The PDK used here is IHP SG13G2 with a modified .lib file: the timing, capacitance and power values were changed, while the .lef, .gds and wire RC files are unchanged. All results below are for the modified .lib, and differ from what the original PDK gives.

===== config.mk =====
export PLATFORM = ihp-sg13g2
export DESIGN_NAME = en_extmem_bridge_flat
export DESIGN_NICKNAME = d
export VERILOG_FILES = /design/src/rtl/pkg_en.sv /design/src/rtl/en_extmem_bridge_if.sv /design/src/rtl/en_extmem_bridge.sv /design/src/flat_wrapper.sv
export SDC_FILE = /design/constraint.sdc
export NUM_CORES = 1
export LEC_CHECK = 0
export ABC_CLOCK_PERIOD_IN_PS = 1600
export BUFFER_PORTS_ARGS = -buffer_cell sg13g2_buf_2
export CORE_MARGIN = 17
export CORE_UTILIZATION = 42
export DETAILED_ROUTE_END_ITERATION = 7
export GPL_TIMING_DRIVEN = 0
export HOLD_SLACK_MARGIN = 0.08
export LIB_FILES = /design/modified/sg13g2_stdcell_typ_1p20V_25C.lib
export PLACE_DENSITY = 0.79
export SLEW_MARGIN = 10
export SYNTH_ARGS = -nofsm -noshare
export SYNTH_HDL_FRONTEND = slang
export SYNTH_SLANG_ARGS = --single-unit

===== constraint.sdc =====
create_clock -name clock -period 1.6 [get_ports clock]
set_input_delay 0.48 -clock clock [delete_from_list [all_inputs] [get_ports clock]]
set_output_delay 0.48 -clock clock [all_outputs]
set_load 0.03 [all_outputs]

===== src/rtl/pkg_en.sv =====
// Shared ElectronNest token types and widths used by the external-memory bridge.
package pkg_en;
  localparam int WIDTH_DATA   = 32;
  localparam int WIDTH_EXADDR = 12;

  typedef struct packed {
    logic                    v;
    logic                    a;
    logic                    r;
    logic                    c;
    logic [WIDTH_EXADDR-1:0] i;
    logic [WIDTH_DATA-1:0]   d;
  } FTk_t;

  typedef struct packed {
    logic n;
    logic t;
    logic v;
    logic c;
  } BTk_t;
endpackage


===== src/rtl/en_extmem_bridge_if.sv =====
// Load/store token ports and SRAM port bundle between ElectronNest and the memory bridge.
interface en_extmem_bridge_if;
  import pkg_en::*;

  logic                    I_Boot_Start;
  logic                    O_Boot;
  logic                    I_Ld_Req;
  logic [WIDTH_EXADDR-1:0] I_Ld_Addr;
  FTk_t                    O_Ld_FTk;
  BTk_t                    I_Ld_BTk;
  logic                    I_St_Req;
  logic [WIDTH_EXADDR-1:0] I_St_Addr;
  FTk_t                    I_St_FTk;
  BTk_t                    O_St_BTk;
  logic                    O_Mem_Re;
  logic                    O_Mem_We;
  logic [WIDTH_EXADDR-1:0] O_Mem_Addr;
  logic [WIDTH_DATA-1:0]   O_Mem_WData;
  logic [WIDTH_DATA-1:0]   I_Mem_RData;

  // Bridge side.
  modport slave (
    input  I_Boot_Start, I_Ld_Req, I_Ld_Addr, I_Ld_BTk,
    input  I_St_Req, I_St_Addr, I_St_FTk, I_Mem_RData,
    output O_Boot, O_Ld_FTk, O_St_BTk,
    output O_Mem_Re, O_Mem_We, O_Mem_Addr, O_Mem_WData
  );

  // ElectronNest + SRAM side.
  modport master (
    output I_Boot_Start, I_Ld_Req, I_Ld_Addr, I_Ld_BTk,
    output I_St_Req, I_St_Addr, I_St_FTk, I_Mem_RData,
    input  O_Boot, O_Ld_FTk, O_St_BTk,
    input  O_Mem_Re, O_Mem_We, O_Mem_Addr, O_Mem_WData
  );
endinterface


===== src/rtl/en_extmem_bridge.sv =====
// External-memory front end: streams boot tokens from SRAM, then serves fixed-latency
// loads and commits stores on a single-port write-first synchronous SRAM.
module en_extmem_bridge
  import pkg_en::*;
#(
  parameter int NUM_BOOT_PAD   = 3,
  parameter int NUM_BOOT_WORDS = 5,
  parameter int BOOT_BASE      = 0,
  parameter int EN_INDEX       = 0
) (
  input  logic              clock,
  input  logic              reset,
  en_extmem_bridge_if.slave bus
);

  localparam int BOOT_LEN = NUM_BOOT_PAD + NUM_BOOT_WORDS;
  localparam int CNT_W    = (BOOT_LEN > 1) ? $clog2(BOOT_LEN) : 1;

  typedef enum logic [1:0] {IDLE, BOOT, RUN} state_t;

  state_t                  state, state_nxt;
  logic [CNT_W-1:0]        cnt, cnt_nxt;
  logic                    boot_last, boot_pad, boot_rd, boot_rd_idle;
  logic [WIDTH_EXADDR-1:0] boot_addr;
  logic                    ld_go, st_stall, st_ok;

  logic                    vld_p1, ld_vld_p1, tok_a_p1;
  logic [WIDTH_DATA-1:0]   tok_d_p1;
  logic [WIDTH_EXADDR-1:0] tok_i_p1, ld_idx_p1;

  assign boot_last = (cnt == CNT_W'(BOOT_LEN - 1));
  assign boot_pad  = (int'(cnt) < NUM_BOOT_PAD);
  // Word k is fetched while the counter shows k-1 so SRAM data lands as token k is registered.
  assign boot_rd      = (state == BOOT) && (int'(cnt) + 1 >= NUM_BOOT_PAD) && (int'(cnt) + 1 < BOOT_LEN);
  assign boot_rd_idle = (state == IDLE) && bus.I_Boot_Start && (NUM_BOOT_PAD == 0) && (NUM_BOOT_WORDS > 0);
  assign boot_addr    = boot_rd_idle ? WIDTH_EXADDR'(BOOT_BASE)
                                     : WIDTH_EXADDR'(BOOT_BASE + int'(cnt) + 1 - NUM_BOOT_PAD);

  assign ld_go    = (state == RUN) && bus.I_Ld_Req;
  assign st_stall = bus.I_St_Req && ((state != RUN) || (bus.I_Ld_Req && bus.I_St_FTk.v));
  assign st_ok    = (state == RUN) && bus.I_St_Req && bus.I_St_FTk.v && !st_stall;

  always_ff @(posedge clock) begin
    if (reset) begin
      state <= IDLE;
      cnt   <= '0;
    end else begin
      state <= state_nxt;
      cnt   <= cnt_nxt;
    end
  end

  always_comb begin
    state_nxt = state;
    cnt_nxt   = cnt;
    case (state)
      IDLE: if (bus.I_Boot_Start) begin
        state_nxt = BOOT;
        cnt_nxt   = '0;
      end
      BOOT: if (boot_last) begin
        state_nxt = RUN;
        cnt_nxt   = '0;
      end else begin
        cnt_nxt = cnt + 1'b1;
      end
      RUN:     state_nxt = RUN;
      default: state_nxt = IDLE;
    endcase
  end

  // Stage p0 -> p1: token register; load tokens take SRAM data directly in p1.
  always_ff @(posedge clock) begin
    if (reset) begin
      vld_p1    <= 1'b0;
      tok_a_p1  <= 1'b0;
      ld_vld_p1 <= 1'b0;
      ld_idx_p1 <= '0;
      tok_d_p1  <= '0;
      tok_i_p1  <= '0;
    end else begin
      vld_p1    <= (state == BOOT);
      tok_a_p1  <= (state == BOOT) && (cnt == '0);
      ld_vld_p1 <= ld_go;
      if (ld_go) ld_idx_p1 <= (EN_INDEX != 0) ? bus.I_Ld_Addr : '0;
      if (state == BOOT) begin
        tok_d_p1 <= boot_pad ? '0 : bus.I_Mem_RData;
        tok_i_p1 <= '0;
      end else if (ld_vld_p1) begin
        tok_d_p1 <= bus.I_Mem_RData;
        tok_i_p1 <= ld_idx_p1;
      end
    end
  end

  always_comb begin
    bus.O_Boot     = (state == BOOT);
    bus.O_Ld_FTk   = '0;
    bus.O_Ld_FTk.v = vld_p1 || ld_vld_p1;
    bus.O_Ld_FTk.a = tok_a_p1;
    bus.O_Ld_FTk.d = ld_vld_p1 ? bus.I_Mem_RData : tok_d_p1;
    bus.O_Ld_FTk.i = ld_vld_p1 ? ld_idx_p1 : tok_i_p1;
    bus.O_St_BTk   = '0;
    bus.O_St_BTk.n = st_stall;
  end

  // Port priority: committed store, then load, then boot fetch.
  always_comb begin
    bus.O_Mem_Re    = 1'b0;
    bus.O_Mem_We    = 1'b0;
    bus.O_Mem_Addr  = '0;
    bus.O_Mem_WData = '0;
    if (st_ok) begin
      bus.O_Mem_We    = 1'b1;
      bus.O_Mem_Addr  = bus.I_St_Addr;
      bus.O_Mem_WData = bus.I_St_FTk.d;
    end else if (ld_go) begin
      bus.O_Mem_Re   = 1'b1;
      bus.O_Mem_Addr = bus.I_Ld_Addr;
    end else if (boot_rd || boot_rd_idle) begin
      bus.O_Mem_Re   = 1'b1;
      bus.O_Mem_Addr = boot_addr;
    end
  end

  logic unused_bits;
  assign unused_bits = ^{bus.I_Ld_BTk, bus.I_St_FTk.a, bus.I_St_FTk.r, bus.I_St_FTk.c, bus.I_St_FTk.i};

  a_ld_backpressure: assert property (@(posedge clock) disable iff (reset)
    ((state == RUN) && bus.I_Ld_BTk.n) |-> !bus.O_Ld_FTk.v);

endmodule


===== src/flat_wrapper.sv =====
// flat-port wrapper written by rule: the top's interface ports become plain ports
module en_extmem_bridge_flat import pkg_en::*;
#(
  parameter int NUM_BOOT_PAD   = 3,
  parameter int NUM_BOOT_WORDS = 5,
  parameter int BOOT_BASE      = 0,
  parameter int EN_INDEX       = 0
)
  (clock, reset, bus_I_Boot_Start, bus_I_Ld_Req, bus_I_Ld_Addr, bus_I_Ld_BTk, bus_I_St_Req, bus_I_St_Addr, bus_I_St_FTk, bus_I_Mem_RData, bus_O_Boot, bus_O_Ld_FTk, bus_O_St_BTk, bus_O_Mem_Re, bus_O_Mem_We, bus_O_Mem_Addr, bus_O_Mem_WData);
  en_extmem_bridge_if bus_i ();
  input  logic clock;
  input  logic reset;
  input wire logic [$bits(bus_i.I_Boot_Start)-1:0] bus_I_Boot_Start;
  input wire logic [$bits(bus_i.I_Ld_Req)-1:0] bus_I_Ld_Req;
  input wire logic [$bits(bus_i.I_Ld_Addr)-1:0] bus_I_Ld_Addr;
  input wire logic [$bits(bus_i.I_Ld_BTk)-1:0] bus_I_Ld_BTk;
  input wire logic [$bits(bus_i.I_St_Req)-1:0] bus_I_St_Req;
  input wire logic [$bits(bus_i.I_St_Addr)-1:0] bus_I_St_Addr;
  input wire logic [$bits(bus_i.I_St_FTk)-1:0] bus_I_St_FTk;
  input wire logic [$bits(bus_i.I_Mem_RData)-1:0] bus_I_Mem_RData;
  output wire logic [$bits(bus_i.O_Boot)-1:0] bus_O_Boot;
  output wire logic [$bits(bus_i.O_Ld_FTk)-1:0] bus_O_Ld_FTk;
  output wire logic [$bits(bus_i.O_St_BTk)-1:0] bus_O_St_BTk;
  output wire logic [$bits(bus_i.O_Mem_Re)-1:0] bus_O_Mem_Re;
  output wire logic [$bits(bus_i.O_Mem_We)-1:0] bus_O_Mem_We;
  output wire logic [$bits(bus_i.O_Mem_Addr)-1:0] bus_O_Mem_Addr;
  output wire logic [$bits(bus_i.O_Mem_WData)-1:0] bus_O_Mem_WData;
  assign bus_i.I_Boot_Start = bus_I_Boot_Start;
  assign bus_i.I_Ld_Req = bus_I_Ld_Req;
  assign bus_i.I_Ld_Addr = bus_I_Ld_Addr;
  assign bus_i.I_Ld_BTk = bus_I_Ld_BTk;
  assign bus_i.I_St_Req = bus_I_St_Req;
  assign bus_i.I_St_Addr = bus_I_St_Addr;
  assign bus_i.I_St_FTk = bus_I_St_FTk;
  assign bus_i.I_Mem_RData = bus_I_Mem_RData;
  assign bus_O_Boot = bus_i.O_Boot;
  assign bus_O_Ld_FTk = bus_i.O_Ld_FTk;
  assign bus_O_St_BTk = bus_i.O_St_BTk;
  assign bus_O_Mem_Re = bus_i.O_Mem_Re;
  assign bus_O_Mem_We = bus_i.O_Mem_We;
  assign bus_O_Mem_Addr = bus_i.O_Mem_Addr;
  assign bus_O_Mem_WData = bus_i.O_Mem_WData;
  en_extmem_bridge #(.NUM_BOOT_PAD(NUM_BOOT_PAD), .NUM_BOOT_WORDS(NUM_BOOT_WORDS), .BOOT_BASE(BOOT_BASE), .EN_INDEX(EN_INDEX)) u_core (.clock(clock), .reset(reset), .bus(bus_i));
endmodule

===== ihp-sg13g2_excerpts/config.mk =====
# Some lines of ihp-sg13g2/config.mk
# A value set with ?= is a default, which the design's own settings replace.
export DONT_USE_CELLS += \
sg13g2_lgcp_1 \
sg13g2_sighold \
sg13g2_slgcp_1 \
sg13g2_dfrbp_2
export CORE_MARGIN ?= 17.5
export PLACE_DENSITY ?= 0.65
export MIN_ROUTING_LAYER    ?= Metal2
export MAX_ROUTING_LAYER    ?= Metal5

===== ihp-sg13g2_excerpts/tech.lef =====
# Some lines of ihp-sg13g2/lef/sg13g2_tech.lef
LAYER Metal1
  TYPE ROUTING ;
  DIRECTION HORIZONTAL ;
  PITCH 0.42 ;
  WIDTH 0.16 ;
END Metal1
LAYER Metal2
  TYPE ROUTING ;
  DIRECTION VERTICAL ;
  PITCH 0.48 ;
  WIDTH 0.20 ;
END Metal2
LAYER Metal3
  TYPE ROUTING ;
  DIRECTION HORIZONTAL ;
  PITCH 0.42 ;
  WIDTH 0.20 ;
END Metal3
LAYER Metal4
  TYPE ROUTING ;
  DIRECTION VERTICAL ;
  PITCH 0.48 ;
  WIDTH 0.20 ;
END Metal4
LAYER Metal5
  TYPE ROUTING ;
  DIRECTION HORIZONTAL ;
  PITCH 0.42 ;
  WIDTH 0.20 ;
END Metal5
# Some lines of ihp-sg13g2/lef/sg13g2_stdcell.lef
SITE CoreSite
  CLASS CORE ;
  SIZE 0.48 BY 3.78 ;
END CoreSite

===== ihp-sg13g2_excerpts/setRC.tcl =====
# Some lines of ihp-sg13g2/setRC.tcl
# Resistance in kohm and capacitance in pF, per um of wire. Final timing uses extracted values instead.
set_layer_rc -layer Metal2 -resistance 2.53519E-03 -capacitance 1.69121E-04
set_layer_rc -layer Metal3 -resistance 1.54329E-03 -capacitance 1.82832E-04
set_layer_rc -layer Metal4 -resistance 6.31424E-04 -capacitance 1.66454E-04
set_layer_rc -layer Metal5 -resistance 6.84051E-04 -capacitance 8.57431E-05
set_wire_rc -signal -resistance 2.07259E-03 -capacitance 1.73072E-04
set_wire_rc -clock -resistance 2.48603E-03 -capacitance 1.44812E-04

===== ihp-sg13g2_excerpts/modified/cells.lib =====
/* modified .lib (not the original values) */
/* Excerpt of the modified library that the flow read. It holds, for a selection of cell families,
   the type with the most instances after synthesis of the first run. Some cells of the worst setup
   path after layout of the first run are included. Some of that path's arcs have their delay table,
   with only the index points near the path's slews and loads. The other tables are samples, cut to
   their first index points. Everything else is left out. */
/* /design/modified/sg13g2_stdcell_typ_1p20V_25C.lib (modified) */
library (sg13g2_stdcell_typ_1p20V_25C) {
  delay_model : table_lookup;
  capacitive_load_unit (1,pf);
  leakage_power_unit : "1pW";
  time_unit : "1ns";
  voltage_unit : "1V";
  nom_voltage : 1.2;
  power_lut_template (POWER_7x7ds1) {
    variable_1 : input_transition_time;
    variable_2 : total_output_net_capacitance;
  }
  lu_table_template (TIMING_DELAY_7x7ds1) {
    variable_1 : input_net_transition;
    variable_2 : total_output_net_capacitance;
  }
  power_lut_template (passive_POWER_7x1ds1) {
    variable_1 : input_transition_time;
  }
  cell (sg13g2_a21o_1) {
    area : 12.7008;
    cell_leakage_power : 151.964;
    pin (X) {
      direction : "output";
      function : "((A1*A2)+B1)";
      max_capacitance : 0.3;
      timing () {
        related_pin : "A1";
        timing_sense : positive_unate;
        timing_type : combinational;
        cell_rise (TIMING_DELAY_7x7ds1) {
          index_1 ("0.0186, 0.0966");
          index_2 ("0.001, 0.0234, 0.039");
          values ( \
            "0.0734995, 0.137829, 0.17788", \
            "0.106145, 0.170588, 0.21062" \
          );
        }
      }
    }
    pin (A1) {
      direction : "input";
      capacitance : 0.0034785;
    }
    pin (A2) {
      direction : "input";
      capacitance : 0.0035934;
    }
    pin (B1) {
      direction : "input";
      capacitance : 0.00336849;
    }
  }
  cell (sg13g2_and2_1) {
    area : 9.072;
    cell_leakage_power : 178.893;
    pin (X) {
      direction : "output";
      function : "(A*B)";
      max_capacitance : 0.3;
    }
    pin (A) {
      direction : "input";
      capacitance : 0.00249171;
    }
    pin (B) {
      direction : "input";
      capacitance : 0.0024854;
    }
  }
  cell (sg13g2_and2_2) {
    area : 10.8864;
    pin (X) {
      direction : "output";
      function : "(A*B)";
      max_capacitance : 0.6;
      timing () {
        related_pin : "A";
        timing_sense : positive_unate;
        timing_type : combinational;
        cell_rise (TIMING_DELAY_7x7ds1) {
          index_1 ("0.0186, 0.0966, 0.174");
          index_2 ("0.001, 0.0468, 0.078");
          values ( \
            "0.0960344, 0.187091, 0.238582", \
            "0.138577, 0.230619, 0.282108", \
            "0.169026, 0.263296, 0.314914" \
          );
        }
      }
    }
    pin (A) {
      direction : "input";
      capacitance : 0.00248787;
    }
    pin (B) {
      direction : "input";
      capacitance : 0.00250216;
    }
  }
  cell (sg13g2_buf_1) {
    area : 7.2576;
    cell_leakage_power : 161.063;
    pin (X) {
      direction : "output";
      function : "A";
      max_capacitance : 0.3;
    }
    pin (A) {
      direction : "input";
      capacitance : 0.00237656;
    }
  }
  cell (sg13g2_buf_16) {
    area : 45.36;
    pin (X) {
      direction : "output";
      function : "A";
      max_capacitance : 4.8;
      timing () {
        related_pin : "A";
        timing_sense : positive_unate;
        timing_type : combinational;
        cell_rise (TIMING_DELAY_7x7ds1) {
          index_1 ("0.0186, 0.0966");
          index_2 ("0.001, 0.3744");
          values ( \
            "0.0598875, 0.139038", \
            "0.100163, 0.18059" \
          );
        }
      }
    }
    pin (A) {
      direction : "input";
      capacitance : 0.0179024;
    }
  }
  cell (sg13g2_buf_8) {
    area : 23.5872;
    pin (X) {
      direction : "output";
      function : "A";
      max_capacitance : 2.4;
      timing () {
        related_pin : "A";
        timing_sense : positive_unate;
        timing_type : combinational;
        cell_rise (TIMING_DELAY_7x7ds1) {
          index_1 ("0.0186, 0.0966");
          index_2 ("0.001, 0.1872, 0.312");
          values ( \
            "0.0597813, 0.137721, 0.184658", \
            "0.100236, 0.179434, 0.226212" \
          );
        }
        cell_fall (TIMING_DELAY_7x7ds1) {
          index_1 ("0.0186, 0.0966");
          index_2 ("0.001, 0.1872");
          values ( \
            "0.0674537, 0.137585", \
            "0.107212, 0.178638" \
          );
        }
      }
    }
    pin (A) {
      direction : "input";
      capacitance : 0.00899407;
    }
  }
  cell (sg13g2_dfrbpq_1) {
    area : 48.9888;
    cell_leakage_power : 638.145;
    pin (Q) {
      direction : "output";
      function : "IQ";
      max_capacitance : 0.3;
    }
    pin (CLK) {
      direction : "input";
      capacitance : 0.00324053;
      internal_power () {
        rise_power (passive_POWER_7x1ds1) {
          index_1 ("0.0186, 0.0966, 0.174");
          values ( \
            "0.00596527, 0.00575667, 0.00577093" \
          );
        }
      }
    }
    pin (D) {
      direction : "input";
      capacitance : 0.00166096;
    }
    pin (RESET_B) {
      direction : "input";
      capacitance : 0.00595139;
    }
    ff (IQ,IQN) {
      clear : "RESET_B'";
      clocked_on : "CLK";
      next_state : "D";
    }
  }
  cell (sg13g2_dfrbpq_2) {
    area : 50.8032;
    pin (Q) {
      direction : "output";
      function : "IQ";
      max_capacitance : 0.6;
      timing () {
        related_pin : "CLK";
        timing_sense : non_unate;
        timing_type : rising_edge;
        cell_fall (TIMING_DELAY_7x7ds1) {
          index_1 ("0.0186, 0.0966");
          index_2 ("0.001, 0.0468");
          values ( \
            "0.24519, 0.336878", \
            "0.300428, 0.392011" \
          );
        }
      }
    }
    pin (CLK) {
      direction : "input";
      capacitance : 0.0032515;
    }
    pin (D) {
      direction : "input";
      capacitance : 0.00166524;
    }
    pin (RESET_B) {
      direction : "input";
      capacitance : 0.00600294;
    }
    ff (IQ,IQN) {
      clear : "RESET_B'";
      clocked_on : "CLK";
      next_state : "D";
    }
  }
  cell (sg13g2_inv_1) {
    area : 5.4432;
    cell_leakage_power : 86.3144;
    pin (Y) {
      direction : "output";
      function : "!(A)";
      max_capacitance : 0.3;
      timing () {
        related_pin : "A";
        timing_sense : negative_unate;
        timing_type : combinational;
        cell_rise (TIMING_DELAY_7x7ds1) {
          index_1 ("0.0186, 0.0966, 0.174");
          index_2 ("0.001, 0.0234, 0.039");
          values ( \
            "0.0170687, 0.0704644, 0.106354", \
            "0.0330617, 0.105725, 0.143044", \
            "0.0410512, 0.133655, 0.175327" \
          );
        }
      }
    }
    pin (A) {
      direction : "input";
      capacitance : 0.00392841;
    }
  }
  cell (sg13g2_mux2_1) {
    area : 18.144;
    cell_leakage_power : 339.948;
    pin (X) {
      direction : "output";
      function : "(!S*A0)+(S*A1)";
      max_capacitance : 0.3;
      timing () {
        related_pin : "A0";
        timing_sense : positive_unate;
        timing_type : combinational;
        cell_rise (TIMING_DELAY_7x7ds1) {
          index_1 ("0.0186, 0.0966");
          index_2 ("0.001, 0.0234, 0.039");
          values ( \
            "0.099536, 0.188509, 0.244435", \
            "0.144279, 0.233672, 0.289719" \
          );
        }
      }
      internal_power () {
        related_pin : "S";
        rise_power (POWER_7x7ds1) {
          index_1 ("0.0186, 0.0966, 0.174");
          index_2 ("0.001, 0.0234, 0.039");
          values ( \
            "0.00662604, 0.00690388, 0.00692396", \
            "0.00655936, 0.00682311, 0.00686574", \
            "0.00653659, 0.00674865, 0.00679362" \
          );
        }
      }
    }
    pin (A0) {
      direction : "input";
      capacitance : 0.00378155;
    }
    pin (A1) {
      direction : "input";
      capacitance : 0.00392307;
    }
    pin (S) {
      direction : "input";
      capacitance : 0.00686842;
    }
  }
  cell (sg13g2_nand2b_2) {
    area : 14.5152;
    pin (Y) {
      direction : "output";
      function : "!(!A_N*B)";
      max_capacitance : 0.6;
      timing () {
        related_pin : "A_N";
        timing_sense : positive_unate;
        timing_type : combinational;
        cell_fall (TIMING_DELAY_7x7ds1) {
          index_1 ("0.0186, 0.0966, 0.174");
          index_2 ("0.001, 0.0468");
          values ( \
            "0.0774765, 0.173174", \
            "0.112596, 0.208501", \
            "0.136656, 0.233741" \
          );
        }
      }
    }
    pin (A_N) {
      direction : "input";
      capacitance : 0.00303556;
    }
    pin (B) {
      direction : "input";
      capacitance : 0.00774961;
    }
  }
  cell (sg13g2_nand3b_1) {
    area : 12.7008;
    cell_leakage_power : 129.143;
    pin (Y) {
      direction : "output";
      function : "!(!A_N*B*C)";
      max_capacitance : 0.3;
      internal_power () {
        related_pin : "C";
        rise_power (POWER_7x7ds1) {
          index_1 ("0.0186, 0.0966, 0.174");
          index_2 ("0.001, 0.0234, 0.039");
          values ( \
            "0.00165483, 0.00166635, 0.00164224", \
            "0.0015165, 0.00159608, 0.00158452", \
            "0.001561, 0.00155616, 0.00157744" \
          );
        }
      }
    }
    pin (A_N) {
      direction : "input";
      capacitance : 0.00306713;
    }
    pin (B) {
      direction : "input";
      capacitance : 0.00410286;
    }
    pin (C) {
      direction : "input";
      capacitance : 0.00412598;
    }
  }
  cell (sg13g2_nor2_1) {
    area : 7.2576;
    cell_leakage_power : 90.3866;
    pin (Y) {
      direction : "output";
      function : "!(A+B)";
      max_capacitance : 0.3;
    }
    pin (A) {
      direction : "input";
      capacitance : 0.00301027;
    }
    pin (B) {
      direction : "input";
      capacitance : 0.00288987;
    }
  }
  cell (sg13g2_nor2_2) {
    area : 10.8864;
    pin (Y) {
      direction : "output";
      function : "!(A+B)";
      max_capacitance : 0.3;
      timing () {
        related_pin : "B";
        timing_sense : negative_unate;
        timing_type : combinational;
        cell_rise (TIMING_DELAY_7x7ds1) {
          index_1 ("0.0186, 0.0966");
          index_2 ("0.001, 0.0234, 0.039");
          values ( \
            "0.0431747, 0.138051, 0.201515", \
            "0.071703, 0.185206, 0.250096" \
          );
        }
      }
    }
    pin (A) {
      direction : "input";
      capacitance : 0.00574529;
    }
    pin (B) {
      direction : "input";
      capacitance : 0.00554828;
    }
  }
  cell (sg13g2_o21ai_1) {
    area : 9.072;
    cell_leakage_power : 127.906;
    pin (Y) {
      direction : "output";
      function : "!((A1+A2)*B1)";
      max_capacitance : 0.3;
      timing () {
        related_pin : "A1";
        timing_sense : negative_unate;
        timing_type : combinational;
        cell_rise (TIMING_DELAY_7x7ds1) {
          index_1 ("0.0186, 0.0966, 0.174");
          index_2 ("0.001, 0.0234");
          values ( \
            "0.0748625, 0.250462", \
            "0.10679, 0.286756", \
            "0.12755, 0.317817" \
          );
        }
      }
    }
    pin (A1) {
      direction : "input";
      capacitance : 0.00441673;
    }
    pin (A2) {
      direction : "input";
      capacitance : 0.00437619;
    }
    pin (B1) {
      direction : "input";
      capacitance : 0.00420462;
    }
  }
  cell (sg13g2_or3_2) {
    area : 14.5152;
    cell_leakage_power : 192.535;
    pin (X) {
      direction : "output";
      function : "(A+B+C)";
      max_capacitance : 0.6;
      timing () {
        related_pin : "A";
        timing_sense : positive_unate;
        timing_type : combinational;
        cell_rise (TIMING_DELAY_7x7ds1) {
          index_1 ("0.0186, 0.0966");
          index_2 ("0.001, 0.0468");
          values ( \
            "0.0767028, 0.15257", \
            "0.121792, 0.198387" \
          );
        }
      }
    }
    pin (A) {
      direction : "input";
      capacitance : 0.00307697;
    }
    pin (B) {
      direction : "input";
      capacitance : 0.00300063;
    }
    pin (C) {
      direction : "input";
      capacitance : 0.00285208;
    }
  }
  cell (sg13g2_tiehi) {
    area : 7.2576;
    cell_leakage_power : 79.5506;
    pin (L_HI) {
      direction : "output";
      function : "1";
    }
  }
  cell (sg13g2_xor2_1) {
    area : 14.5152;
    cell_leakage_power : 232.869;
    pin (X) {
      direction : "output";
      function : "(A^B)";
      max_capacitance : 0.3;
      timing () {
        related_pin : "A";
        timing_sense : non_unate;
        timing_type : combinational;
        cell_rise (TIMING_DELAY_7x7ds1) {
          index_1 ("0.0186, 0.0966, 0.174");
          index_2 ("0.001, 0.0234");
          values ( \
            "0.0687097, 0.22308", \
            "0.102187, 0.261807", \
            "0.122674, 0.294407" \
          );
        }
      }
    }
    pin (A) {
      direction : "input";
      capacitance : 0.00718159;
    }
    pin (B) {
      direction : "input";
      capacitance : 0.00641951;
    }
  }
}

(results with the modified .lib)
# After elaboration in Yosys (flattened, before gate mapping)
# Index checks and enable logic that the tools add are counted.
[word_totals] ff_bits=52 out_inout_bits=99 word_cells=55
[classes] n_addsub=3 n_reduce_logical=18 n_eq_ne=6 mux=18 n_lt_le_gt_ge=3
[ops] op="32-bit 2-to-1 mux" n=4
[ops] op="12-bit 2-to-1 mux" n=4
[ops] op="32-bit by 3-bit >= comparator with 1-bit output (second input constant)" n=1
[ops] op="32-bit by 5-bit < comparator with 1-bit output (second input constant)" n=1
[ops] op="12-bit by 3-bit subtractor with 12-bit output (second input constant)" n=1
[ops] op="1-bit logical AND" n=9
[ops] op="3-bit 2-to-1 mux" n=2
[ops] op="2-bit case mux with 3 select lines" n=1
[ops] op="3-bit case mux with 2 select lines" n=1
[ops] op="3-bit by 1-bit adder with 4-bit output (second input constant)" n=1
[ops] op="1-bit 2-to-1 mux" n=4
[ops] op="2-bit 2-to-1 mux" n=2
[ops] op="2-bit inequality test (second input constant)" n=2
[ops] op="2-bit AND reduction" n=2
[ops] op="3-bit by 1-bit adder with 3-bit output (second input constant)" n=1
[ops] op="3-bit == test (second input constant)" n=1
[ops] op="3-bit logical NOT" n=1
[ops] op="3-bit by 2-bit < comparator with 1-bit output (second input constant)" n=1
[ops] op="2-bit by 1-bit == test with 1-bit output (second input constant)" n=1
[ops] op="2-bit == test (second input constant)" n=1
[ops] op="2-bit logical NOT" n=1
[ops] op="1-bit logical OR" n=2
[ops] op="2-bit by 1-bit inequality test with 1-bit output (second input constant)" n=1
[ops] op="2-bit nonzero test" n=1
[ops] op="2 further kinds" n=2

# Logic depth before layout (Yosys ltp)
# Gate-level depths: netlist of the first run.
[logic_depth] depth_word=7 ltp_mapped=7 ltp_nobuf=4

# Least setup slack after synthesis of the first run
# Ideal clock, no wire load.
[synth_path] path_kind="input-to-output" startpoint="in bus_I_Ld_Req" endpoint="out bus_O_Mem_WData[10]" setup_slack_ns=-0.130 cell_stages=4 path_buffers=1 required_time_ns=1.120 arrival_ns=1.250 path_cell_list="nand3b_1 nor2_2 buf_8 and2_1"
[synth_between] elab_chain_cells=6
[synth_lines] element="start: declaration" line="flat_wrapper.sv:14" source="input wire logic [$bits(bus_i.I_Ld_Req)-1:0] bus_I_Ld_Req;"
[synth_lines] element="1-bit logical AND" line="en_extmem_bridge.sv:40" source="assign st_stall = bus.I_St_Req && ((state != RUN) || (bus.I_Ld_Req && bus.I_St_FTk.v));"
[synth_lines] element="1-bit logical OR" line="en_extmem_bridge.sv:40"
[synth_lines] element="1-bit logical AND" line="en_extmem_bridge.sv:40"
[synth_lines] element="1-bit logical NOT" line="en_extmem_bridge.sv:41" source="assign st_ok = (state == RUN) && bus.I_St_Req && bus.I_St_FTk.v && !st_stall;"
[synth_lines] element="1-bit logical AND" line="en_extmem_bridge.sv:41"
[synth_lines] element="32-bit 2-to-1 mux" line="en_extmem_bridge.sv:113" source="if (st_ok) begin"
[synth_lines] element="end: declaration" line="flat_wrapper.sv:27" source="output wire logic [$bits(bus_i.O_Mem_WData)-1:0] bus_O_Mem_WData;"
# Every way passes these cells.

# Worst setup path after layout of the first run
[layout_path] startpoint="reg u_core.state[0]" endpoint="out bus_O_Mem_WData[23]"
[layout_between] elab_chain_cells=6
[layout_lines] element="start: declaration" line="en_extmem_bridge.sv:21" source="state_t state, state_nxt;"
[layout_lines] element="start signal: assignment" line="en_extmem_bridge.sv:48" source="state <= state_nxt;"
[layout_lines] element="2-bit inequality test" line="en_extmem_bridge.sv:40"
[layout_lines] element="1-bit logical OR" line="en_extmem_bridge.sv:40"
[layout_lines] element="1-bit logical AND" line="en_extmem_bridge.sv:40"
[layout_lines] element="1-bit logical NOT" line="en_extmem_bridge.sv:41"
[layout_lines] element="1-bit logical AND (*)" line="en_extmem_bridge.sv:41"
[layout_lines] element="32-bit 2-to-1 mux (*)" line="en_extmem_bridge.sv:113"
# Every way passes the cells marked *; elsewhere a longest branch is shown, timed or not.

# The excerpt's cells in the synthesized netlist of the first run
[synth_cell_usage] cell="inv_1" n=59 area_um2=321.1
[synth_cell_usage] cell="dfrbpq_1" n=52 area_um2=2547.4
[synth_cell_usage] cell="o21ai_1" n=38 area_um2=344.7
[synth_cell_usage] cell="and2_1" n=35 area_um2=317.5
[synth_cell_usage] cell="nand3b_1" n=34 area_um2=431.8
[synth_cell_usage] cell="mux2_1" n=33 area_um2=598.8
[synth_cell_usage] cell="nor2_1" n=27 area_um2=196.0
[synth_cell_usage] cell="buf_1" n=21 area_um2=152.4
[synth_cell_usage] cell="buf_8" n=9 area_um2=212.3
[synth_cell_usage] cell="a21o_1" n=9 area_um2=114.3
[synth_cell_usage] cell="or3_2" n=2 area_um2=29.0
[synth_cell_usage] cell="nand2b_2" n=1 area_um2=14.5
[synth_cell_usage] cell="xor2_1" n=1 area_um2=14.5
[synth_cell_usage] cell="nor2_2" n=1 area_um2=10.9
[synth_cell_usage] cell="tiehi" n=1 area_um2=7.3
[synth_cell_usage] cell="types not in the excerpt (14)" n=51 area_um2=488.0
[synth_cell_usage] cell="total" n=374 area_um2=5800.6

# Cell delays on the worst setup path of the routed design of the first run
# Extracted parasitics: loads include the wires, and delays are computed at the effective capacitance, not at the whole load.
[layout_path_start] path_kind="reg-to-output" launch_clock_arrival_ns=0.2590
[layout_arcs] cell="dfrbpq_2" arc="CLK -> Q" edges="rise -> fall" input_wire_delay_ns=0.0000 input_slew_ns=0.0576 fanout=2 load_cap_pF=0.0159 cell_delay_ns=0.3024 t_out_ns=0.5614
[layout_arcs] cell="buf_8" arc="A -> X" edges="fall -> fall" input_wire_delay_ns=0.0004 input_slew_ns=0.0548 fanout=7 load_cap_pF=0.0344 cell_delay_ns=0.0985 t_out_ns=0.6603
[layout_arcs] cell="nand2b_2" arc="A_N -> Y" edges="fall -> fall" input_wire_delay_ns=0.0003 input_slew_ns=0.0307 fanout=2 load_cap_pF=0.0149 cell_delay_ns=0.1119 t_out_ns=0.7725
[layout_arcs] cell="nor2_2" arc="B -> Y" edges="fall -> rise" input_wire_delay_ns=0.0002 input_slew_ns=0.0527 fanout=1 load_cap_pF=0.0103 cell_delay_ns=0.0982 t_out_ns=0.8709
[layout_arcs] cell="buf_8" arc="A -> X" edges="rise -> rise" input_wire_delay_ns=0.0001 input_slew_ns=0.0918 fanout=3 load_cap_pF=0.0549 cell_delay_ns=0.1203 t_out_ns=0.9913
[layout_arcs] cell="buf_16" arc="A -> X" edges="rise -> rise" input_wire_delay_ns=0.0010 input_slew_ns=0.0446 fanout=2 load_cap_pF=0.0349 cell_delay_ns=0.0804 t_out_ns=1.0727
[layout_arcs] cell="buf_16" arc="A -> X" edges="rise -> rise" input_wire_delay_ns=0.0007 input_slew_ns=0.0252 fanout=3 load_cap_pF=0.0274 cell_delay_ns=0.0688 t_out_ns=1.1422
[layout_arcs] cell="buf_16" arc="A -> X" edges="rise -> rise" input_wire_delay_ns=0.0004 input_slew_ns=0.0224 fanout=8 load_cap_pF=0.0344 cell_delay_ns=0.0688 t_out_ns=1.2114
[layout_arcs] cell="and2_2" arc="A -> X" edges="rise -> rise" input_wire_delay_ns=0.0004 input_slew_ns=0.0240 fanout=1 load_cap_pF=0.0165 cell_delay_ns=0.1297 t_out_ns=1.3414
[layout_arcs] cell="buf_8" arc="A -> X" edges="rise -> rise" input_wire_delay_ns=0.0004 input_slew_ns=0.0584 fanout=1 load_cap_pF=0.0411 cell_delay_ns=0.0970 t_out_ns=1.4388
[layout_capture] arrival_ns=1.4399 required_time_ns=1.1200 setup_slack_ns=-0.3199

(results with the modified .lib)
==> run_results.csv, run 1 <==
group,metric,value,unit
run_status,status,"complete, but fails checks",
run_status,violations,"negative setup slack",
sta,fmax,521,MHz
logic_synthesis,yosysWarnings,1,
layout,nNetsFinal,819,
sta,slew_violations,0,
logic_synthesis,ys_seq_area_share,43.9,%
clock_network,clk_latency,0.26,ns
route,dr.first_iter.drc_count,280,
sta,setup_ws,-0.320,ns
global_route,overflow,0,
sta,fin_tns_setup,-15.97,ns
logic_synthesis,yosys.area.top_type_share,43.9,%
power_and_ir_drop,switching_power,0.000465,W
route,vias_per_cell,5.29,
logic_synthesis,synth.area.top_cells,"dfrbpq_1 (44%), mux2_1 (10%), nand3b_1 (7.4%)",
sta,setup_viol,92,
setup_path,cp_max_fo,8,
floorplanning,rows,30,
sta,worst_pin_slew,0.333,ns
global_route,gr-usage-metal4,0.473,%
clock_network,cts_made_buffers,9,
logic_synthesis,synth_seq_cells,52,
sta,fin_skew,0.00380,ns
placement,port_buffers,186,
clock_network,htreeDepth,3,
layout,antennaDiodeCount,0,
placement,place_area,8160,µm²
route,avgRoutedWirePerCell,28.8,µm
global_route,grt_use_total,11.4,%
power_and_ir_drop,swShare,29.1,%
sta,finalCritPeriodShare,120,%
clock_network,clock_path_buffers,2,
sta,finalCriticalPeriod,1.92,ns
sta,hold_viol,0,
setup_path,path_class,"register to output port",
global_route,grt_start_max_net_pins,11,
setup_path,endpoint_kind,"output port",
floorplanning,fp.coreArea,13300,µm²
layout,area_growth_syn_to_layout,86.0,%
min_path,hold_path_class,"register to register",
clock_network,clk_pin_slew,0.06,ns
clock_network,cts_tree,"done",
logic_synthesis,synth_cell_types,29,
global_route,grt_antenna_before_repair,0,
route,drc,0,
global_route,grt_pass1_wl,29.1,mm
power_and_ir_drop,power_frac_comb,12.8,%
power_and_ir_drop,p_int,0.00113,W
logic_synthesis,synthCells,374,
power_and_ir_drop,clkPwrFrac,27.8,%
layout,final_common_cell,"buf_2",
floorplanning,tapCellCount,0,
global_route,use_metal3,13.7,%
route,metal2Wirelength,12.6,mm
layout,drive_gt1_share,44.8,%
logic_synthesis,yosysTopAreaCell,"dfrbpq_1",
job,cap_violations,0,
logic_synthesis,syn_area_per_cell,15.5,µm²
power_and_ir_drop,leakage,419,nW
setup_path,slowest_stage,"dfrbpq_2",
floorplanning,fp.dieArea,23000,µm²
setup_path,cp_data_required_time,1.12,ns
clock_network,root_buffer,"buf_4",
setup_path,crit_arrival,1.44,ns
route,routed_wl,20.4,mm
placement,hpwl,13.2,mm
floorplanning,boundaryPins,212,
placement,gp_congestion,0.590,
route,ant_nets,0,
power_and_ir_drop,seqPwrFrac,59.4,%
route,firstDrtPassIters,4,
sta,rsz0062_at_grt,"yes",
setup_path,crit_chain,"buf_8, nand2b_2, nor2_2, buf_8, buf_16, buf_16, buf_16, and2_2, buf_8",
power_and_ir_drop,pwr_density_cell,148,nW/µm²
setup_path,cp-start-kind,"register",
route,wl_metal3,6.95,mm
floorplanning,die_width,152,µm
route,wl_metal4,841,µm
logic_synthesis,syn-cell-area,5800,µm²
clock_network,clock_sinks,52,
clock_network,hold_buffers,0,
global_route,grt_use_metal2,33.9,%
sta,drv_fanout,0,
global_route,grt_busiest_layer,"Metal2",
layout,final_cell_mix,"buf_2 (104), buf_8 (83), buf_1 (70), inv_1 (62), tiehi (52)",
floorplanning,die_h,152,µm
setup_path,critPathMaxStageDelay,0.30,ns
layout,fin_area,10800,µm²
floorplanning,start_util,43.7,%
power_and_ir_drop,max-vdd-ir-drop,3520,µV
sta,max_slew_margin,86.7,%
route,vias,3747,
global_route,grt_pass1_vias,3680,
path summary, 6_finish.rpt:
| kind | startpoint | end | slack (ns) | cells after the start |
|---|---|---|---|---|
| setup / recovery | u_core.state[0]$_SDFFE_PP0P_ | bus_O_Mem_WData[23] | -0.32 | 9 |
| setup reg to reg | u_core.state[0]$_SDFFE_PP0P_ | u_core.tok_d_p1[3]$_SDFF_PP0_ | 0.04 | 10 |
| hold / removal | u_core.tok_i_p1[1]$_SDFF_PP0_ | u_core.tok_i_p1[1]$_SDFF_PP0_ | 0.42 | 2 |
| hold reg to reg | u_core.tok_i_p1[1]$_SDFF_PP0_ | u_core.tok_i_p1[1]$_SDFF_PP0_ | 0.42 | 2 |
kinds of logic (layout without fill, tap and decap cells):
| logic type | after synthesis | after routing | synth area share (%) |
|---|---|---|---|
| AND/OR/NAND/NOR | 137 | 137 | 23.2 |
| AO/OA/AOI/OAI | 53 | 53 | 8.88 |
| flip-flops | 52 | 52 | 43.9 |
| buffers and inverters | 96 | 375 | 13.2 |
| XOR/XNOR | 1 | 1 | 0.250 |
| other | 2 | 57 | 0.250 |
| multiplexers | 33 | 33 | 10.3 |
synth_stat cells (all sizes together):
master / instances
nand3b: 34
mux2: 33
nand3: 6
nor3: 15
dfrbpq: 52
and3: 1
a21oi: 5
inv: 59
and2: 35
or2: 2
or3: 4
tiehi: 1
o21ai: 38
nor4: 1
nor2b: 4
nor2: 28
a22oi: 1
xor2: 1
nand2b: 5
a21o: 9
tielo: 1
buf: 37
nand2: 2
per-layer routing:
metal / vias to the layer above / part of all wire, %
Metal5: - / 0
Metal4: 0 / 4.1
Metal3: 115 / 34
Metal2: 1787 / 62
Metal1: 1845 / -
state kept, by name, summed over array words and instances (netlist names):
name	count
u_core.tok_d_p1	32
u_core.tok_i_p1	12
u_core.cnt	3
u_core.state	2
u_core.ld_vld_p1	1
u_core.tok_a_p1	1
u_core.vld_p1	1
per-stage QoR:
stage	utilization (%)	power, W	setup slack [ns]	std cells	hold WS (ns)
floorplan	-	0.00106	-0.103	429	0.362
global placement	59.9	0.00113	-0.370	615	0.375
detailed placement	61.4	0.00115	-0.601	642	0.377
CTS	78.4	0.00159	-0.268	687	0.413
global route	81.2	0.00168	-0.400	708	0.400
finish	81.2	0.00160	-0.320	708	0.420
what timing repair did:
action,4_1_cts,5_1_grt
gates resized for setup,237,41
setup endpoints to repair,125,121
setup buffers,35,27
pin swaps,23,16
power by group through the flow:
stage | logic [W] | registers (W) | clock network (W)
after floorplan | 0.0000941 | 0.000965 | 0
after global placement | 0.000170 | 0.000965 | 0
after detailed placement | 0.000180 | 0.000966 | 0
after CTS | 0.000187 | 0.000950 | 0.000451
after global routing | 0.000224 | 0.000948 | 0.000504
final | 0.000205 | 0.000950 | 0.000445
final cells by class:
class | count | area [µm²]
Timing Repair Buffer | 271 | 4170
Multi-Input combinational cell | 224 | 2650
Sequential cell | 52 | 2550
Fill cell | 469 | 2490
Buffer | 32 | 523
Tie cell | 57 | 414
Inverter | 59 | 327
Clock buffer | 9 | 131
Clock inverter | 4 | 21.8
worst max-delay path: cells and delay by family (launching register included):
kind                   cells  cell delay (ns)
AND/OR/NAND/NOR            3             0.34
flip-flops                 1             0.30
buffers and inverters      6             0.54
Note: power is estimated with default switching activity, not from simulation.
==> run 2, diff against run 1 <==
CAP_MARGIN = 20   (was not set)
CORE_ASPECT_RATIO = 1.1   (was not set)
TNS_END_PERCENT = 10   (was not set)
(results with the modified .lib)
==> run_results.csv, run 2 (synthesis gave the netlist of run 1 again) <==
group,metric,value,unit
setup_path,crit_top_cell,"buf_2",
setup_path,crit_family,"buffers and inverters",
setup_path,critical_path.reg2reg.startpoint,"u_core.state[1]$_SDFFE_PP0P_",
clock_network,clk_latency,0.25,ns
min_path,hold_path.startpoint,"u_core.tok_i_p1[11]$_SDFF_PP0_",
route,firstDrtPassIters,4,
clock_network,cts_tree,"done",
sta,rsz0062_at_grt,"yes",
layout,top_register,"u_core.tok_d_p1",
placement,hpwl,13.3,mm
setup_path,crit_arrival,1.42,ns
setup_path,rrSetupSlack,0.06,ns
layout,post_layout_nonfiller_instances,673,
global_route,grt_antenna_before_repair,0,
setup_path,ff2ff_path_depth,10,
setup_path,r2r_end,"u_core.tok_d_p1[14]$_SDFF_PP0_",
power_and_ir_drop,max-vdd-ir-drop,4690,µV
setup_path,cp_data_required_time,1.12,ns
route,drc,0,
placement,dp_cells,642,
setup_path,cp-start-kind,"input pin",
setup_path,slowest_stage,"nand3b_1",
global_route,grt_use_total,10.9,%
setup_path,cp_max_fo,5,
floorplanning,fp.dieArea,23000,µm²
min_path,hold_path_class,"register to register",
clock_network,clk_pin_slew,0.05,ns
sta,slew_violations,0,
sta,worst_pin_slew,0.288,ns
min_path,worst_hold_path.endpoint,"u_core.tok_i_p1[11]$_SDFF_PP0_",
placement,pre_cts_slack,-0.585,ns
layout,area_growth_syn_to_layout,72.8,%
floorplanning,tapCellCount,0,
layout,fillers,557,
global_route,overflow,0,
sta,drv_fanout,0,
floorplanning,boundaryPins,212,
global_route,grt_pass1_wl,27.3,mm
power_and_ir_drop,finalPower,0.00157,W
layout,antennaDiodeCount,0,
power_and_ir_drop,leakage,461,nW
route,routed_wl,18.8,mm
layout,final_cell_mix,"buf_2 (114), buf_8 (66), inv_1 (62), tiehi (52), dfrbpq_1 (50)",
job,cap_violations,0,
clock_network,hold_buffers,0,
sta,hold_viol,0,
global_route,grt_pass1_vias,3581,
sta,fin_skew,0.00655,ns
clock_network,clock_path_buffers,2,
route,dr.first_iter.drc_count,193,
clock_network,root_buffer,"buf_4",
setup_path,endpoint_kind,"output port",
sta,max_slew_margin,88.5,%
sta,finalCriticalPeriod,1.90,ns
clock_network,htreeDepth,3,
sta,fmax,527,MHz
clock_network,cts_made_buffers,9,
setup_path,crit_chain,"buf_2, nand3b_1, nor2_2, buf_2, buf_8, buf_2, and2_2, buf_8",
layout,drive_gt1_share,44.9,%
run_status,violations,"negative setup slack",
route,vias,3520,
floorplanning,fp.coreArea,13500,µm²
layout,nNetsFinal,784,
global_route,grt_start_max_net_pins,11,
floorplanning,die_width,146,µm
sta,setup_ws,-0.296,ns
clock_network,clock_sinks,52,
layout,final_common_cell,"buf_2",
route,ant_nets,0,
placement,gp_congestion,0.641,
run_status,status,"complete, but fails checks",
setup_path,crit_buf_inv,5,
min_path,whs_path_depth,2,
floorplanning,die_h,157,µm
route,vias_per_cell,5.23,
floorplanning,rows,32,
route,avgRoutedWirePerCell,27.9,µm
sta,finalCritPeriodShare,118,%
placement,port_buffers,186,
power_and_ir_drop,pwr_density_cell,157,nW/µm²
setup_path,path_class,"input pin to output port",
floorplanning,start_util,43.1,%
layout,largest_register_ffs,32,
setup_path,critPathMaxStageDelay,0.15,ns
sta,setup_viol,88,
layout,reg_top3,"u_core.tok_d_p1 (32), u_core.tok_i_p1 (12), u_core.cnt (3)",
==> run 2: cell types whose count changed in the layout (fill, tap and decap cells not counted), moves of 2 or more <==
cell	previous run	this run
and2_1	3	5
and2_2	32	30
buf_1	70	38
buf_16	20	12
buf_2	104	114
buf_4	35	47
buf_8	83	66
mux2_1	28	33
mux2_2	5	0
nor2_1	10	14
nor2_2	18	14
==> run 2: worst max path at each step <==
stage / cells after the start / endpoint / from
global route: 9 / bus_O_Mem_WData[20] / u_core.state[1]$_SDFFE_PP0P_
CTS: 9 / bus_O_Mem_WData[18] / u_core.state[1]$_SDFFE_PP0P_
global placement: 6 / bus_O_Mem_WData[18] / bus_I_Ld_Req
finish: 8 / bus_O_Mem_WData[20] / bus_I_Ld_Req
floorplan: 4 / bus_O_Mem_WData[10] / bus_I_Ld_Req
detailed placement: 7 / bus_O_Mem_Addr[8] / bus_I_Ld_Req
==> run 2: worst register-to-register path: stages, from the launching register on <==
cell and delay (ns):
dfrbpq_1 0.28, buf_8 0.10, buf_16 0.08, nand2b_1 0.08
buf_4 0.10, buf_16 0.09, or3_1 0.15, buf_4 0.11
buf_8 0.09, buf_2 0.13, o21ai_1 0.13
==> run 2: metal layers <==
metal   up-vias  wire length [µm]  global-route usage [%]
Metal1     1778                 -                       -
Metal2     1636             10900                    31.1
Metal3      106              7080                    14.2
Metal4        0               808                   0.848
Metal5        -                 0                       0
==> run 2: cell type report <==
type | instances | area (µm²) | area share, %
sequential | 52 | 2550 | 25.4
clock inverter | 4 | 21.8 | 0.217
timing repair buffer | 232 | 3400 | 33.9
buffer | 36 | 564 | 5.63
inverter | 59 | 327 | 3.26
clock buffer | 9 | 131 | 1.30
multi-input combinational | 224 | 2620 | 26.1
tie | 57 | 414 | 4.13
==> run 2: repair_timing <==
item,4_1_cts,5_1_grt
pin swaps,26,3
setup buffers,16,2
endpoints found under the setup margin,126,116
resized for setup,200,21
==> run 2: stage by stage <==
step                TNS (ns)  util [%]  instance area, µm²  hold WS (ns)
finish                -14.85      74.4               10000         0.419
global route          -23.16      74.4               10000         0.409
CTS                   -13.88      73.3                9880         0.415
detailed placement    -37.93      60.5                8150         0.378
global placement      -14.97      59.1                7960         0.373
floorplan              -4.07         -                6270         0.362
==> run 2: power by group <==
group / internal, W / switching [W]
sequential: 0.000949 / 0.00000192
clock: 0.000119 / 0.000302
combinational: 0.0000679 / 0.000133
==> run 3, diff against run 2 <==
CAP_MARGIN = not set   (was 20)
CTS_BUF_LIST = sg13g2_buf_8 sg13g2_buf_16   (was not set)
(results with the modified .lib)
==> run_results.csv, run 3 (synthesis gave the netlist of run 1 again) <==
group,metric,value,unit
run_status,status,"complete, but fails checks",
run_status,violations,"negative setup slack",
sta,fin_tns_setup,-10.63,ns
clock_network,clk_latency,0.19,ns
layout,fin_area,10100,µm²
global_route,grt_pass1_vias,3563,
setup_path,cp-start-kind,"input pin",
clock_network,cts_made_buffers,9,
setup_path,ff2ff_path_depth,10,
layout,largest_register_ffs,32,
layout,final_common_cell,"buf_2",
floorplanning,die_width,146,µm
power_and_ir_drop,pwr_density_cell,172,nW/µm²
sta,max_slew_margin,89.1,%
job,cap_violations,0,
sta,setup_viol,72,
floorplanning,fp.coreArea,13500,µm²
layout,reg_top3,"u_core.tok_d_p1 (32), u_core.tok_i_p1 (12), u_core.cnt (3)",
layout,post_layout_nonfiller_instances,674,
route,drc,0,
setup_path,critPathMaxStageDelay,0.15,ns
clock_network,clock_sinks,52,
power_and_ir_drop,switching_power,0.000481,W
sta,finalCriticalPeriod,1.87,ns
layout,nNetsFinal,785,
layout,area_growth_syn_to_layout,73.8,%
route,vias_per_cell,5.37,
setup_path,path_class,"input pin to output port",
floorplanning,rows,32,
placement,port_buffers,186,
placement,gp_congestion,0.641,
setup_path,crit_arrival,1.39,ns
route,dr.first_iter.drc_count,315,
route,ant_nets,0,
layout,final_cell_mix,"buf_2 (114), buf_8 (74), inv_1 (62), tiehi (52), dfrbpq_1 (50)",
global_route,use_metal3,14.3,%
global_route,grt_antenna_before_repair,0,
route,vias,3618,
layout,drive_gt1_share,45.3,%
sta,rsz0062_at_grt,"yes",
floorplanning,fp.dieArea,23000,µm²
route,avgRoutedWirePerCell,28.0,µm
global_route,grt_busiest_layer,"Metal2",
setup_path,slowest_stage,"buf_2",
clock_network,clk_pin_slew,0.03,ns
layout,antennaDiodeCount,0,
global_route,grt_pass1_wl,27.0,mm
route,wl_metal4,1.19,mm
setup_path,endpoint_kind,"output port",
sta,worst_pin_slew,0.273,ns
clock_network,htreeDepth,3,
route,routed_wl,18.9,mm
global_route,overflow,0,
power_and_ir_drop,swShare,27.8,%
global_route,gr-usage-metal4,0.228,%
floorplanning,start_util,43.1,%
setup_path,cp_max_fo,5,
clock_network,root_buffer,"buf_8",
power_and_ir_drop,clkPwrFrac,33.3,%
sta,fmax,534,MHz
route,metal2Wirelength,10.6,mm
power_and_ir_drop,leakage,464,nW
clock_network,cts_tree,"done",
sta,drv_fanout,0,
route,firstDrtPassIters,5,
layout,final_core_util,74.9,%
sta,finalCritPeriodShare,117,%
min_path,whs_path_depth,2,
min_path,hold_path_class,"register to register",
global_route,grt_use_total,10.7,%
power_and_ir_drop,seqPwrFrac,55.2,%
route,wl_metal3,7.02,mm
setup_path,cp_data_required_time,1.12,ns
floorplanning,tapCellCount,0,
setup_path,crit_chain,"buf_4, nand3b_1, nor2_2, buf_2, buf_8, buf_2, and2_2, buf_8",
layout,top_register,"u_core.tok_d_p1",
clock_network,clock_path_buffers,2,
power_and_ir_drop,power_frac_comb,11.5,%
layout,fillers,540,
global_route,grt_start_max_net_pins,11,
placement,hpwl,13.3,mm
floorplanning,boundaryPins,212,
sta,fin_skew,0.00313,ns
global_route,grt_use_metal2,30.8,%
sta,setup_ws,-0.273,ns
sta,hold_viol,0,
floorplanning,die_h,157,µm
placement,place_area,8150,µm²
power_and_ir_drop,max-vdd-ir-drop,5070,µV
power_and_ir_drop,p_int,0.00125,W
placement,dp_cells,642,
sta,slew_violations,0,
run 3: cell types whose count changed in the layout (fill, tap and decap cells not counted), sizes merged:
cell / previous run / this run
buf: 277 / 278
run 3: power by group through the flow:
stage / Sequential, W / Combinational, W / Clock [W]
3_5_place_dp: 0.000966 / 0.000180 / 0
5_1_grt: 0.000955 / 0.000219 / 0.000646
4_1_cts: 0.000956 / 0.000185 / 0.000594
6_report: 0.000956 / 0.000200 / 0.000577
2_1_floorplan: 0.000965 / 0.0000941 / 0
3_3_place_gp: 0.000965 / 0.000170 / 0
run 3: what timing repair did:
action | 4_1_cts | 5_1_grt
hold buffers | 0 | 0
pin swaps | 22 | 5
endpoints found under the setup margin | 124 | 113
setup buffers | 18 | 1
resized for setup | 192 | 28
run 3: critical path, delay by kind of cell:
kind | cells | cell delay [ns]
and+or+nand+nor | 3 | 0.40
buffers and inverters | 5 | 0.52
run 3: path summary, 6_finish.rpt:
check                                               startpoint  slack, ns                             end
worst max-delay path                              bus_I_Ld_Req      -0.27             bus_O_Mem_WData[20]
worst max register to register    u_core.state[1]$_SDFFE_PP0P_       0.06  u_core.tok_d_p1[12]$_SDFF_PP0_
worst min register to register  u_core.tok_i_p1[11]$_SDFF_PP0_       0.41  u_core.tok_i_p1[11]$_SDFF_PP0_
worst min-delay path            u_core.tok_i_p1[11]$_SDFF_PP0_       0.41  u_core.tok_i_p1[11]$_SDFF_PP0_
run 3: routing by layer:
metal / share of wire [%] / vias to the layer above
Metal3: 37 / 157
Metal4: 6.3 / 2
Metal5: 0.26 / -
Metal1: - / 1786
Metal2: 56 / 1673
run 3: per-stage QoR:
stage | total power [W] | hold slack (ns) | worst slack (ns)
2_1_floorplan | 0.00106 | 0.362 | -0.103
3_3_place_gp | 0.00114 | 0.373 | -0.371
3_5_place_dp | 0.00115 | 0.378 | -0.585
4_1_cts | 0.00173 | 0.406 | -0.183
5_1_grt | 0.00182 | 0.425 | -0.324
6_report | 0.00173 | 0.406 | -0.273
run 3: layout make-up:
class	instances	area (µm²)	area share (%)
buffer	36	564	5.60
clock buffer	9	212	2.11
clock inverter	4	21.8	0.216
inverter	59	323	3.20
multi-input combinational	224	2630	26.1
sequential	52	2550	25.3
tie	57	414	4.10
timing repair buffer	233	3370	33.4
